`config.mk`:
```
export PLATFORM = ihp-sg13g2
export DESIGN_NAME = regs_wr_arbiter
export DESIGN_NICKNAME = d
export VERILOG_FILES = /design/src/rtl/regs_wr_arbiter.sv
export SDC_FILE = /design/constraint.sdc
export NUM_CORES = 1
export LEC_CHECK = 0
export BUFFER_PORTS_ARGS = -buffer_cell sg13g2_buf_2
export CAP_MARGIN = 20
export CORE_UTILIZATION = 30
export DETAILED_ROUTE_END_ITERATION = 10
export GPL_ROUTABILITY_DRIVEN = 0
export PLACE_DENSITY = 0.6
export SLEW_MARGIN = 20
export SYNTH_ARGS = -nofsm -noshare
export SYNTH_HDL_FRONTEND = slang
export SYNTH_SLANG_ARGS = --single-unit
export TNS_END_PERCENT = 20
```
`constraint.sdc`:
```
create_clock -name clk_in -period 1.6 [get_ports clk_in]
set_clock_uncertainty 0.15 [all_clocks]
set_input_delay 0.08 -clock clk_in [delete_from_list [all_inputs] [get_ports clk_in]]
set_output_delay 0.08 -clock clk_in [all_outputs]
set_load 0.005 [all_outputs]
```
`src/rtl/regs_wr_arbiter.sv`:
```
// Arbitrates ALU writeback and load return onto one register-file write port.
// Each requester has a one-entry slot; the older slot wins, and ties go round-robin.
module regs_wr_arbiter #(
  parameter int DATA_WIDTH     = 16,
  parameter int REG_ADDR_WIDTH = 4
) (
  input  logic                      clk_in,
  input  logic                      RST,
  input  logic                      wb_valid,
  input  logic [REG_ADDR_WIDTH-1:0] wb_addr,
  input  logic [DATA_WIDTH-1:0]     wb_data,
  output logic                      wb_ready,
  input  logic                      ld_valid,
  input  logic [REG_ADDR_WIDTH-1:0] ld_addr,
  input  logic [DATA_WIDTH-1:0]     ld_data,
  output logic                      ld_ready,
  input  logic [REG_ADDR_WIDTH-1:0] rd_addr1,
  input  logic [REG_ADDR_WIDTH-1:0] rd_addr2,
  output logic [REG_ADDR_WIDTH-1:0] reg_addr,
  output logic [DATA_WIDTH-1:0]     reg_data,
  output logic                      reg_en,
  output logic                      stall
);

  logic                      r_wb_full;
  logic                      r_wb_old;
  logic [REG_ADDR_WIDTH-1:0] r_wb_addr;
  logic [DATA_WIDTH-1:0]     r_wb_data;
  logic                      r_ld_full;
  logic                      r_ld_old;
  logic [REG_ADDR_WIDTH-1:0] r_ld_addr;
  logic [DATA_WIDTH-1:0]     r_ld_data;
  logic                      r_rr;  // 0 = wb next on a tie, 1 = ld next
  logic [REG_ADDR_WIDTH-1:0] r_reg_addr;
  logic [DATA_WIDTH-1:0]     r_reg_data;
  logic                      r_reg_en;

  logic w_grant_wb;
  logic w_grant_ld;
  logic w_addr_eq;
  logic w_same_age;
  logic w_wb_load;
  logic w_ld_load;
  logic w_wb_hit;
  logic w_ld_hit;
  logic w_out_hit;

  assign w_addr_eq  = (r_wb_addr == r_ld_addr);
  assign w_same_age = (r_wb_old == r_ld_old);

  // Equal addresses on a tie: wb first so the load value is the one left in the file.
  always_comb begin
    w_grant_wb = 1'b0;
    w_grant_ld = 1'b0;
    if (r_wb_full && !r_ld_full) begin
      w_grant_wb = 1'b1;
    end else if (!r_wb_full && r_ld_full) begin
      w_grant_ld = 1'b1;
    end else if (r_wb_full && r_ld_full) begin
      if (!w_same_age) begin
        w_grant_wb = r_wb_old;
        w_grant_ld = r_ld_old;
      end else if (w_addr_eq || !r_rr) begin
        w_grant_wb = 1'b1;
      end else begin
        w_grant_ld = 1'b1;
      end
    end
  end

  assign wb_ready  = RST & (!r_wb_full | w_grant_wb);
  assign ld_ready  = RST & (!r_ld_full | w_grant_ld);
  assign w_wb_load = wb_valid & wb_ready;
  assign w_ld_load = ld_valid & ld_ready;

  always_ff @(posedge clk_in or negedge RST) begin
    if (!RST) begin
      r_wb_full <= 1'b0;
      r_wb_old  <= 1'b0;
      r_wb_addr <= '0;
      r_wb_data <= '0;
    end else if (w_wb_load) begin
      r_wb_full <= 1'b1;
      r_wb_old  <= 1'b0;
      r_wb_addr <= wb_addr;
      r_wb_data <= wb_data;
    end else if (w_grant_wb) begin
      r_wb_full <= 1'b0;
      r_wb_old  <= 1'b0;
    end else if (r_wb_full && w_ld_load) begin
      r_wb_old  <= 1'b1;
    end
  end

  always_ff @(posedge clk_in or negedge RST) begin
    if (!RST) begin
      r_ld_full <= 1'b0;
      r_ld_old  <= 1'b0;
      r_ld_addr <= '0;
      r_ld_data <= '0;
    end else if (w_ld_load) begin
      r_ld_full <= 1'b1;
      r_ld_old  <= 1'b0;
      r_ld_addr <= ld_addr;
      r_ld_data <= ld_data;
    end else if (w_grant_ld) begin
      r_ld_full <= 1'b0;
      r_ld_old  <= 1'b0;
    end else if (r_ld_full && w_wb_load) begin
      r_ld_old  <= 1'b1;
    end
  end

  // Pointer always moves to the requester that was not just served.
  always_ff @(posedge clk_in or negedge RST) begin
    if (!RST) begin
      r_rr       <= 1'b0;
      r_reg_en   <= 1'b0;
      r_reg_addr <= '0;
      r_reg_data <= '0;
    end else begin
      r_reg_en <= w_grant_wb | w_grant_ld;
      if (w_grant_wb) begin
        r_rr       <= 1'b1;
        r_reg_addr <= r_wb_addr;
        r_reg_data <= r_wb_data;
      end else if (w_grant_ld) begin
        r_rr       <= 1'b0;
        r_reg_addr <= r_ld_addr;
        r_reg_data <= r_ld_data;
      end
    end
  end

  assign w_wb_hit  = r_wb_full & ((r_wb_addr == rd_addr1) | (r_wb_addr == rd_addr2));
  assign w_ld_hit  = r_ld_full & ((r_ld_addr == rd_addr1) | (r_ld_addr == rd_addr2));
  assign w_out_hit = r_reg_en & ((r_reg_addr == rd_addr1) | (r_reg_addr == rd_addr2));
  assign stall     = RST & (w_wb_hit | w_ld_hit | w_out_hit);

  assign reg_addr = r_reg_addr;
  assign reg_data = r_reg_data;
  assign reg_en   = r_reg_en;

endmodule

```
==> impl_metrics.ini, run 1 <==
[outcome]
status = complete, but fails checks
violations = fanout limit

[global_routing]
grt_usage_pct = 5.69
grt_first_pass_wirelength_mm = 18.6
gr-total-overflow = 0
grt_pass1_vias = 2753
grt_max_degree = 17
antenna_found_initial = 0

[pwr]
p_int_mw = 3.88
total_power_mw = 4.86
leakagePower_nw = 710
powerDensity_nw_per_um2 = 635
peakVddDrop_uv = 7740
combinationalPowerShare_pct = 16.8
seq_power_share_pct = 57.3
p_sw_share_pct = 20.0
clkPwrFrac_pct = 26.0
power_switching_mw = 0.973

[synthesis]
synth_cells = 272
synth_nets = 324
yosysSeqAreaShare_pct = 57.2
ys_types = 22
netlist_area_um2 = 5660
ys_ff_latch = 66
yosysWarnings = 1
synth_area_per_cell_um2 = 20.8

[clocking]
clock-root-buffer = buf_4
cts_tree = done
postCtsSetupRepairBufs = 0
cts.path.max_buffers = 2
cts_max_level = 4
worstSkewPairLatency_ns = 0.33
clkSlewWorstSetupHoldPaths_ns = 0.03
cts.sinks = 66
numCtsBuffers = 17

[placed_design]
post-dp-hpwl_mm = 9.17
dp.cells = 373
port_buffers = 75
dp_slack_ns = 0.153

[route]
firstDrtPassIters = 5
avgRoutedWirePerCell_um = 26.7
drc_errors = 0
finalWirelength_mm = 11.9
final_antenna_net_count = 0
drtIter0Drc = 75
vias = 2483
vias_per_cell = 5.54

[floorplan]
die_area_um2 = 29700
coreArea_um2 = 18100
fp.dieW_um = 172
io_pins = 76
fp-row-count = 35
tap_cells = 0
die_y_um = 172
initial_core_util_pct = 31.2

[cells_and_area]
drive_above_1_share_pct = 24.1
num_antenna_cells = 0
fin_cells = 448
multi_input_area_um2 = 2210
fill_cells = 1095
seq_area_um2 = 3230
layout.nets = 488
area_delta_synth_final_pct = 35.2

[worst_setup_path]
crit_fanout = 5
worstPathRequired_ns = 1.37
reg2reg_depth = 6
endpoint_kind = output port
start_kind = flop
worst-setup-path-type = flop to output port
arrival_ns = 1.28

[hold_path]
hp-class = input port to flop
hold_path_depth = 3

[sta]
worstMarginPinSlew_ns = 0.252
finalSetupTns_ns = 0
max-slew-margin-rel_pct = 89.9
drv_fanout = 1
hold_viol_final = 0
fmax_mhz = 664
slew_viol_final = 0
min_period_over_period_pct = 94.1
fin_ws_ns = 0.0945
whs_ns = 0.153
rsz0062_at_grt = yes
setup_viol = 0
post-route-min-period_ns = 1.51

[flow_run]
cap_viol_max_count = 0
-- Yosys cell counts --
master | number | area share, %
buf_1 | 11 | 1.4
or2_1 | 1 | 0.16
xor2_1 | 28 | 7.2
nor2_1 | 21 | 2.7
mux2_2 | 3 | 1.1
o21ai_1 | 7 | 1.1
dfrbpq_1 | 66 | 57
buf_16 | 2 | 1.6
and3_1 | 1 | 0.22
nor4_1 | 6 | 1.2
a221oi_1 | 1 | 0.26
and2_1 | 24 | 3.8
nor2b_1 | 2 | 0.32
inv_1 | 6 | 0.58
mux2_1 | 37 | 12
nand2_1 | 5 | 0.64
nand3_1 | 4 | 0.64
nand4_1 | 1 | 0.19
buf_8 | 1 | 0.42
a21oi_1 | 43 | 6.9
nand2b_1 | 1 | 0.16
nor4_2 | 1 | 0.38
-- sequential cells by signal, summed over array words and instances (netlist names) --
signal and flops:
r_wb_full 1, r_wb_addr 4, r_ld_old 1, reg_en 1, r_ld_data 16, r_ld_full 1, r_rr 1, r_wb_old 1
reg_addr 4, reg_data 16, r_ld_addr 4, r_wb_data 16
-- layout make-up --
type / count / share of cell area (%)
multi-input cells: 186 / 28.8
repair buffers: 159 / 22.3
inverters: 6 / 0.427
clock buffers: 17 / 5.12
clock inverters: 14 / 0.996
flip-flops and latches: 66 / 42.3
-- layout by cell type (no fill, tap or decap) --
cell type | netlist | layout
a21oi_1 | 43 | 43
a221oi_1 | 1 | 1
and2_1 | 24 | 24
and3_1 | 1 | 1
buf_1 | 11 | 29
buf_2 | 0 | 86
buf_4 | 0 | 1
buf_8 | 1 | 16
dfrbpq_1 | 66 | 66
dlygate4sd2_1 | 0 | 1
dlygate4sd3_1 | 0 | 43
inv_1 | 6 | 20
mux2_1 | 37 | 37
mux2_2 | 3 | 3
nand2_1 | 5 | 5
nand2b_1 | 1 | 1
nand3_1 | 4 | 4
nand4_1 | 1 | 1
nor2_1 | 21 | 21
nor2b_1 | 2 | 2
nor4_1 | 6 | 5
nor4_2 | 1 | 2
o21ai_1 | 7 | 7
or2_1 | 1 | 1
xor2_1 | 28 | 28
-- cell families after synthesis --
family                    synth area share (%)
AOI/OAI and AO/OA                         8.28
xor gates and xnor gates                  7.19
buffers and inverters                     4.01
DFF                                       57.2
muxes                                     12.9
and+or+nand+nor                           10.4
-- power by group through the flow --
stage | sequential [mW] | combinational [mW] | clock, mW
after global placement | 2.79 | 0.736 | 0
after CTS | 2.78 | 0.820 | 1.28
after floorplan | 2.78 | 0.422 | 0
after detailed placement | 2.80 | 0.748 | 0
final | 2.78 | 0.814 | 1.26
after global routing | 2.81 | 0.908 | 1.37
-- metal layers --
metal | vias to the layer above | GRT usage (%) | part of all wire [%] | routed length [um]
Metal1 | 1330 | - | - | -
Metal2 | 1111 | 14.7 | 56 | 6710
Metal3 | 34 | 8.70 | 42 | 5060
Metal4 | 8 | 0 | 1.2 | 144
Metal5 | - | 0 | 0.19 | 23
-- through the flow --
stage / cell area, um2 / utilization, %
6_report: 7650 / 42.3
5_1_grt: 7650 / 42.3
4_1_cts: 7630 / 42.2
3_5_place_dp: 6440 / 35.6
3_3_place_gp: 6440 / 35.6
2_1_floorplan: 5660 / -
-- what timing repair did --
| action | 4_1_cts | 5_1_grt |
|---|---|---|
| endpoints found under the hold margin | 44 | 0 |
| setup endpoints to repair | 0 | 3 |
| resized for setup | 0 | 7 |
| hold buffers | 44 | 0 |
-- critical path, stage by stage (launching register included) --
cell	delay, ns
dfrbpq_1	0.18
xor2_1	0.11
nor4_2	0.21
o21ai_1	0.11
buf_2	0.11
nand2_1	0.06
and2_1	0.09
buf_2	0.07
-- path summary, 6_finish.rpt --
check,end,start,slack (ns)
worst max register to register,r_ld_data[10],r_wb_addr[1],0.15
min in group asynchronous,r_rr,RST,0.22
max in group asynchronous,r_ld_data[15],RST,0.40
worst min-delay path,r_ld_data[5],ld_data[5],0.15
worst min register to register,r_wb_old,r_wb_old,0.15
worst max-delay path,wb_ready,r_wb_addr[1],0.09
(Power assumes the default switching activity.)
==> run 2: changes to the inputs <==
--- a/config.mk
+++ b/config.mk
@@ -7,6 +7,7 @@
 export LEC_CHECK = 0
 export BUFFER_PORTS_ARGS = -buffer_cell sg13g2_buf_2
 export CAP_MARGIN = 20
+export CORE_ASPECT_RATIO = 0.8
 export CORE_UTILIZATION = 30
 export DETAILED_ROUTE_END_ITERATION = 10
 export GPL_ROUTABILITY_DRIVEN = 0
==> run 2 against run 1 <==
The run still ends with fanout limit unresolved; combinational power is 2% higher; utilization is 1.3 points higher; count of clock-buffer cells in the layout stayed put; global-route usage hardly changed; die area is 0.20% higher; sequential share of layout area is 2.2 points lower; via count is 0.77% lower; fmax is 0.84% higher; routed wire length is 1.2% higher; power is 18% higher; register-to-register slack hardly changed.
==> impl_metrics.ini, run 2 (synthesis results as in run 1) <==
[outcome]
status = complete, but fails checks
violations = fanout limit

[route]
vias = 2464
drtIter0Drc = 79
wl_metal2_mm = 6.86
wl_metal4_um = 104
vias_per_cell = 5.44
finalWirelength_mm = 12.1
final_antenna_net_count = 0
avgRoutedWirePerCell_um = 26.7
firstDrtPassIters = 4
drc_errors = 0
wl_metal3_mm = 5.12

[worst_setup_path]
reg2reg_depth = 6
worst-setup-path-type = flop to output port
cp_slowest_stage_delay_ns = 0.21
start_kind = flop
path_depth = 7
path_cells = buf_1 > xor2_1 > nor4_1 > o21ai_1 > nand3_1 > and2_1 > buf_2
arrival_ns = 1.26
worst-r2r-setup-slack_ns = 0.15
worstReg2RegStart = r_ld_addr[1]
crit_slowest_cell = nor4_1
critPathTopFamily = simple AND/OR/NAND/NOR gates
crit_fanout = 4
crit_buf_inv = 2
worstPathRequired_ns = 1.37
endpoint_kind = output port
reg2reg_to = r_ld_data[4]

[placed_design]
port_buffers = 75
post-dp-hpwl_mm = 8.98
placed_cell_area_um2 = 6500

[pwr]
seq_power_share_pct = 48.4
clkPwrFrac_pct = 37.1
power_switching_mw = 1.11
p_sw_share_pct = 19.3
combinationalPowerShare_pct = 14.5
peakVddDrop_uv = 3770
powerDensity_nw_per_um2 = 713
p_int_mw = 4.64
leakagePower_nw = 722

[sta]
max-slew-margin-rel_pct = 91.3
rsz0062_at_grt = no
whs_ns = 0.150
min_period_over_period_pct = 93.3
setup_viol = 0
worstMarginPinSlew_ns = 0.218
post-route-min-period_ns = 1.49
drv_fanout = 1
hold_viol_final = 0
slew_viol_final = 0
finalSetupTns_ns = 0
fmax_mhz = 670

[global_routing]
grt_first_pass_wirelength_mm = 18.7
grt_usage_pct = 5.73
grt_pass1_vias = 2793
gr-total-overflow = 0
antenna_found_initial = 0
grt_max_degree = 17

[cells_and_area]
final_common_cell = buf_2
area_delta_synth_final_pct = 42.6
drive_above_1_share_pct = 23.2
layout.nets = 493
final_util_pct = 43.5
num_antenna_cells = 0
final_area_um2 = 8060
fill_cells = 1086
layout_common_cells = buf_2 (80), dfrbpq_1 (66), dlygate4sd3_1 (44)

[floorplan]
io_pins = 76
die_y_um = 158
coreArea_um2 = 18500
tap_cells = 0
initial_core_util_pct = 30.5
die_area_um2 = 29700
fp.dieW_um = 189
fp-row-count = 32

[clocking]
worstSkewPairLatency_ns = 0.29
cts.sinks = 66
clock-root-buffer = buf_8
clkSlewWorstSetupHoldPaths_ns = 0.03
cts_tree = done
numCtsBuffers = 17
cts.path.max_buffers = 2
cts_max_level = 4

[hold_path]
hp-class = flop to flop
whs_endpoint = reg_data[8]
hp-start = r_wb_data[8]
hold_path_depth = 2

[flow_run]
cap_viol_max_count = 0
==> run 2: cell count changes in the layout (fill, tap and decap cells not counted) <==
cell	before	now
buf_16	0	16
buf_8	16	2
buf_1	29	37
buf_2	86	80
buf_4	1	2
dlygate4sd2_1	1	0
dlygate4sd3_1	43	44
==> run 2: what timing repair did <==
item                                    4_1_cts  5_1_grt
hold endpoints to repair                     44        0
gates resized for setup                       0        1
endpoints found under the setup margin        0        2
setup buffers                                 0        1
hold buffers                                 44        0
==> run 2: metal layers <==
layer   global-route usage, %  share of wire [%]
Metal2                   15.0                 57
Metal3                   8.75                 42
Metal4                      0               0.86
Metal5                      0                  0
==> run 2: layout make-up <==
| type | instances | area, um2 | area share (%) |
|---|---|---|---|
| sequential | 66 | 3230 | 40.1 |
| multi-input combinational | 186 | 2210 | 27.4 |
| timing repair buffer | 164 | 1770 | 21.9 |
| clock buffer | 17 | 749 | 9.29 |
| clock inverter | 14 | 76.2 | 0.945 |
| inverter | 6 | 32.7 | 0.405 |
==> run 2: tightest hold or removal path, stage by stage (launching register included) <==
cell and delay (ns):
dfrbpq_1 0.17, nor2_1 0.06, a21oi_1 0.03
==> run 2: stage by stage <==
stage	setup WS (ns)	power, mW	cells
4_1_cts	0.0796	5.77	452
3_5_place_dp	0.138	3.56	377
2_1_floorplan	0.223	3.20	272
5_1_grt	0.000573	5.97	453
3_3_place_gp	0.179	3.55	377
6_report	0.107	5.75	453
==> run 2: worst max-delay path by stage <==
stage                       startpoint            end  slack [ns]
after floorplan           r_ld_addr[0]  r_ld_data[10]        0.22
final                     r_ld_addr[3]          stall        0.11
after global placement    r_ld_addr[0]   r_ld_data[5]        0.18
after global routing      r_wb_addr[2]          stall      0.0006
after detailed placement  r_ld_addr[1]   r_ld_data[4]        0.14
after CTS                 r_wb_addr[1]       wb_ready        0.08
==> run 2: power groups by stage <==
stage          Clock [mW]  Sequential (mW)  Combinational [mW]
2_1_floorplan           0             2.78               0.422
5_1_grt              2.24             2.81               0.918
6_report             2.13             2.78               0.831
4_1_cts              2.16             2.78               0.834
3_5_place_dp            0             2.80               0.759
3_3_place_gp            0             2.79               0.754
==> run 3: changes to the inputs <==
--- a/config.mk
+++ b/config.mk
@@ -8,10 +8,11 @@
 export BUFFER_PORTS_ARGS = -buffer_cell sg13g2_buf_2
 export CAP_MARGIN = 20
 export CORE_ASPECT_RATIO = 0.8
-export CORE_UTILIZATION = 30
+export CORE_MARGIN = 17
+export CORE_UTILIZATION = 54
 export DETAILED_ROUTE_END_ITERATION = 10
 export GPL_ROUTABILITY_DRIVEN = 0
-export PLACE_DENSITY = 0.6
+export PLACE_DENSITY = 0.91
 export SLEW_MARGIN = 20
 export SYNTH_ARGS = -nofsm -noshare
 export SYNTH_HDL_FRONTEND = slang
==> run 3 against run 2 <==
The flow still finishes with violations (fanout limit); via count increased by 6.9%; worst setup slack worse by 0.049 ns; first-iteration DRC count increased by 140%; register-to-register slack lost 0.04 ns; non-clock buffer count fell by 4; worst hold slack worse by 0.0014 ns; clock power fell by 41%; routed wire length is 0.28% higher; final cell count fell by 0.88%; count of clock-buffer cells in the layout stayed put; utilization is 34 points higher; largest power group unchanged.
==> impl_metrics.ini, run 3 (synthesis results as in run 1) <==
[route]
vias = 2635
vias_per_cell = 5.87
avgRoutedWirePerCell_um = 27.0
drtIter0Drc = 190
drc_errors = 0
finalWirelength_mm = 12.1
firstDrtPassIters = 4
final_antenna_net_count = 0

[floorplan]
tap_cells = 0
initial_core_util_pct = 57.2
coreArea_um2 = 9890
fp.dieW_um = 148
die_y_um = 126
fp-row-count = 23
io_pins = 76
die_area_um2 = 18600

[clocking]
cts_max_level = 4
worstSkewPairLatency_ns = 0.33
cts.path.max_buffers = 2
numCtsBuffers = 17
clock-root-buffer = buf_4
cts_tree = done
clkSlewWorstSetupHoldPaths_ns = 0.03
cts.sinks = 66

[pwr]
leakagePower_nw = 210
peakVddDrop_uv = 9080
powerDensity_nw_per_um2 = 635
total_power_mw = 4.88

[cells_and_area]
num_antenna_cells = 0
layout.nets = 489
final_util_pct = 77.8
layout_common_cells = buf_2 (86), dfrbpq_1 (61), dlygate4sd3_1 (44)
final_common_cell = buf_2
fin_cells = 449
area_delta_synth_final_pct = 36.0
drive_above_1_share_pct = 25.6

[global_routing]
antenna_found_initial = 0
gr-total-overflow = 0
grt_max_degree = 17
grt_first_pass_wirelength_mm = 19.1
grt_pass1_vias = 2793
grt_usage_pct = 9.23

[sta]
fmax_mhz = 649
post-route-min-period_ns = 1.54
finalSetupTns_ns = 0
rsz0062_at_grt = yes
whs_ns = 0.149
min_period_over_period_pct = 96.4
max-slew-margin-rel_pct = 91.0
drv_fanout = 1
setup_viol = 0
hold_viol_final = 0
slew_viol_final = 0
worstMarginPinSlew_ns = 0.225

[flow_run]
cap_viol_max_count = 0

[worst_setup_path]
worst-setup-path-type = flop to output port
critPathTopFamily = simple AND/OR/NAND/NOR gates
crit_slowest_cell = dfrbpq_2
crit_buf_inv = 2
path_common_cell = buf_2
arrival_ns = 1.31
crit_fanout = 5
start_kind = flop
cp_slowest_stage_delay_ns = 0.22
path_cells = xor2_1 > nor4_2 > o21ai_1 > buf_2 > nand2_1 > and2_1 > buf_2
worstPathRequired_ns = 1.37
endpoint_kind = output port

[outcome]
violations = fanout limit
status = complete, but fails checks

[hold_path]
hp-class = input port to flop

[placed_design]
dp.cells = 371
post-dp-hpwl_mm = 8.77
port_buffers = 75
run 3: timing repair:
item,in CTS,in global routing
setup endpoints to repair,2,17
gates resized for setup,5,9
pin swaps,2,7
hold buffers,44,0
setup buffers,0,3
hold endpoints to repair,48,0
run 3: final cells by class:
class	instances	area, um2
Inverter	6	32.7
Timing Repair Buffer	160	1730
Sequential cell	66	3240
Clock inverter	14	76.2
Clock buffer	17	392
Multi-Input combinational cell	186	2220
Fill cell	374	2200
run 3: worst paths after layout:
path / to / from / slack (ns) / depth (start not counted)
setup / recovery: wb_ready / r_wb_addr[1] / 0.06 / 7
hold / removal: r_ld_addr[1] / ld_addr[1] / 0.15 / 3
setup reg to reg: r_wb_data[0] / r_wb_addr[1] / 0.11 / 7
hold reg to reg: reg_data[2] / r_wb_data[2] / 0.15 / 2
max in group asynchronous: r_wb_data[0] / RST / 0.38 / 6
min in group asynchronous: r_ld_old / RST / 0.20 / 2
run 3: where the power goes:
group / switching, mW / total, mW / internal, mW
logic: 0.351 / 0.823 / 0.472
registers: 0.156 / 2.80 / 2.65
clock network: 0.480 / 1.26 / 0.779
run 3: worst min-delay path, stage by stage:
cell and delay, ns:
dlygate4sd3_1 0.34, buf_2 0.07, mux2_1 0.08
run 3: stage by stage:
stage	cell area [um2]	setup WS, ns
global placement	6430	0.115
finish	7690	0.0583
global route	7690	-0.0580
detailed placement	6430	0.0612
floorplan	5660	0.223
CTS	7620	0.00598
run 3: metal layers:
| layer | vias up | routed length, um | track usage (%) |
|---|---|---|---|
| Metal1 | 1330 | - | - |
| Metal2 | 1227 | 6920 | 25.0 |
| Metal3 | 78 | 4780 | 13.0 |
| Metal4 | 0 | 421 | 0.271 |
| Metal5 | - | 0 | 0 |
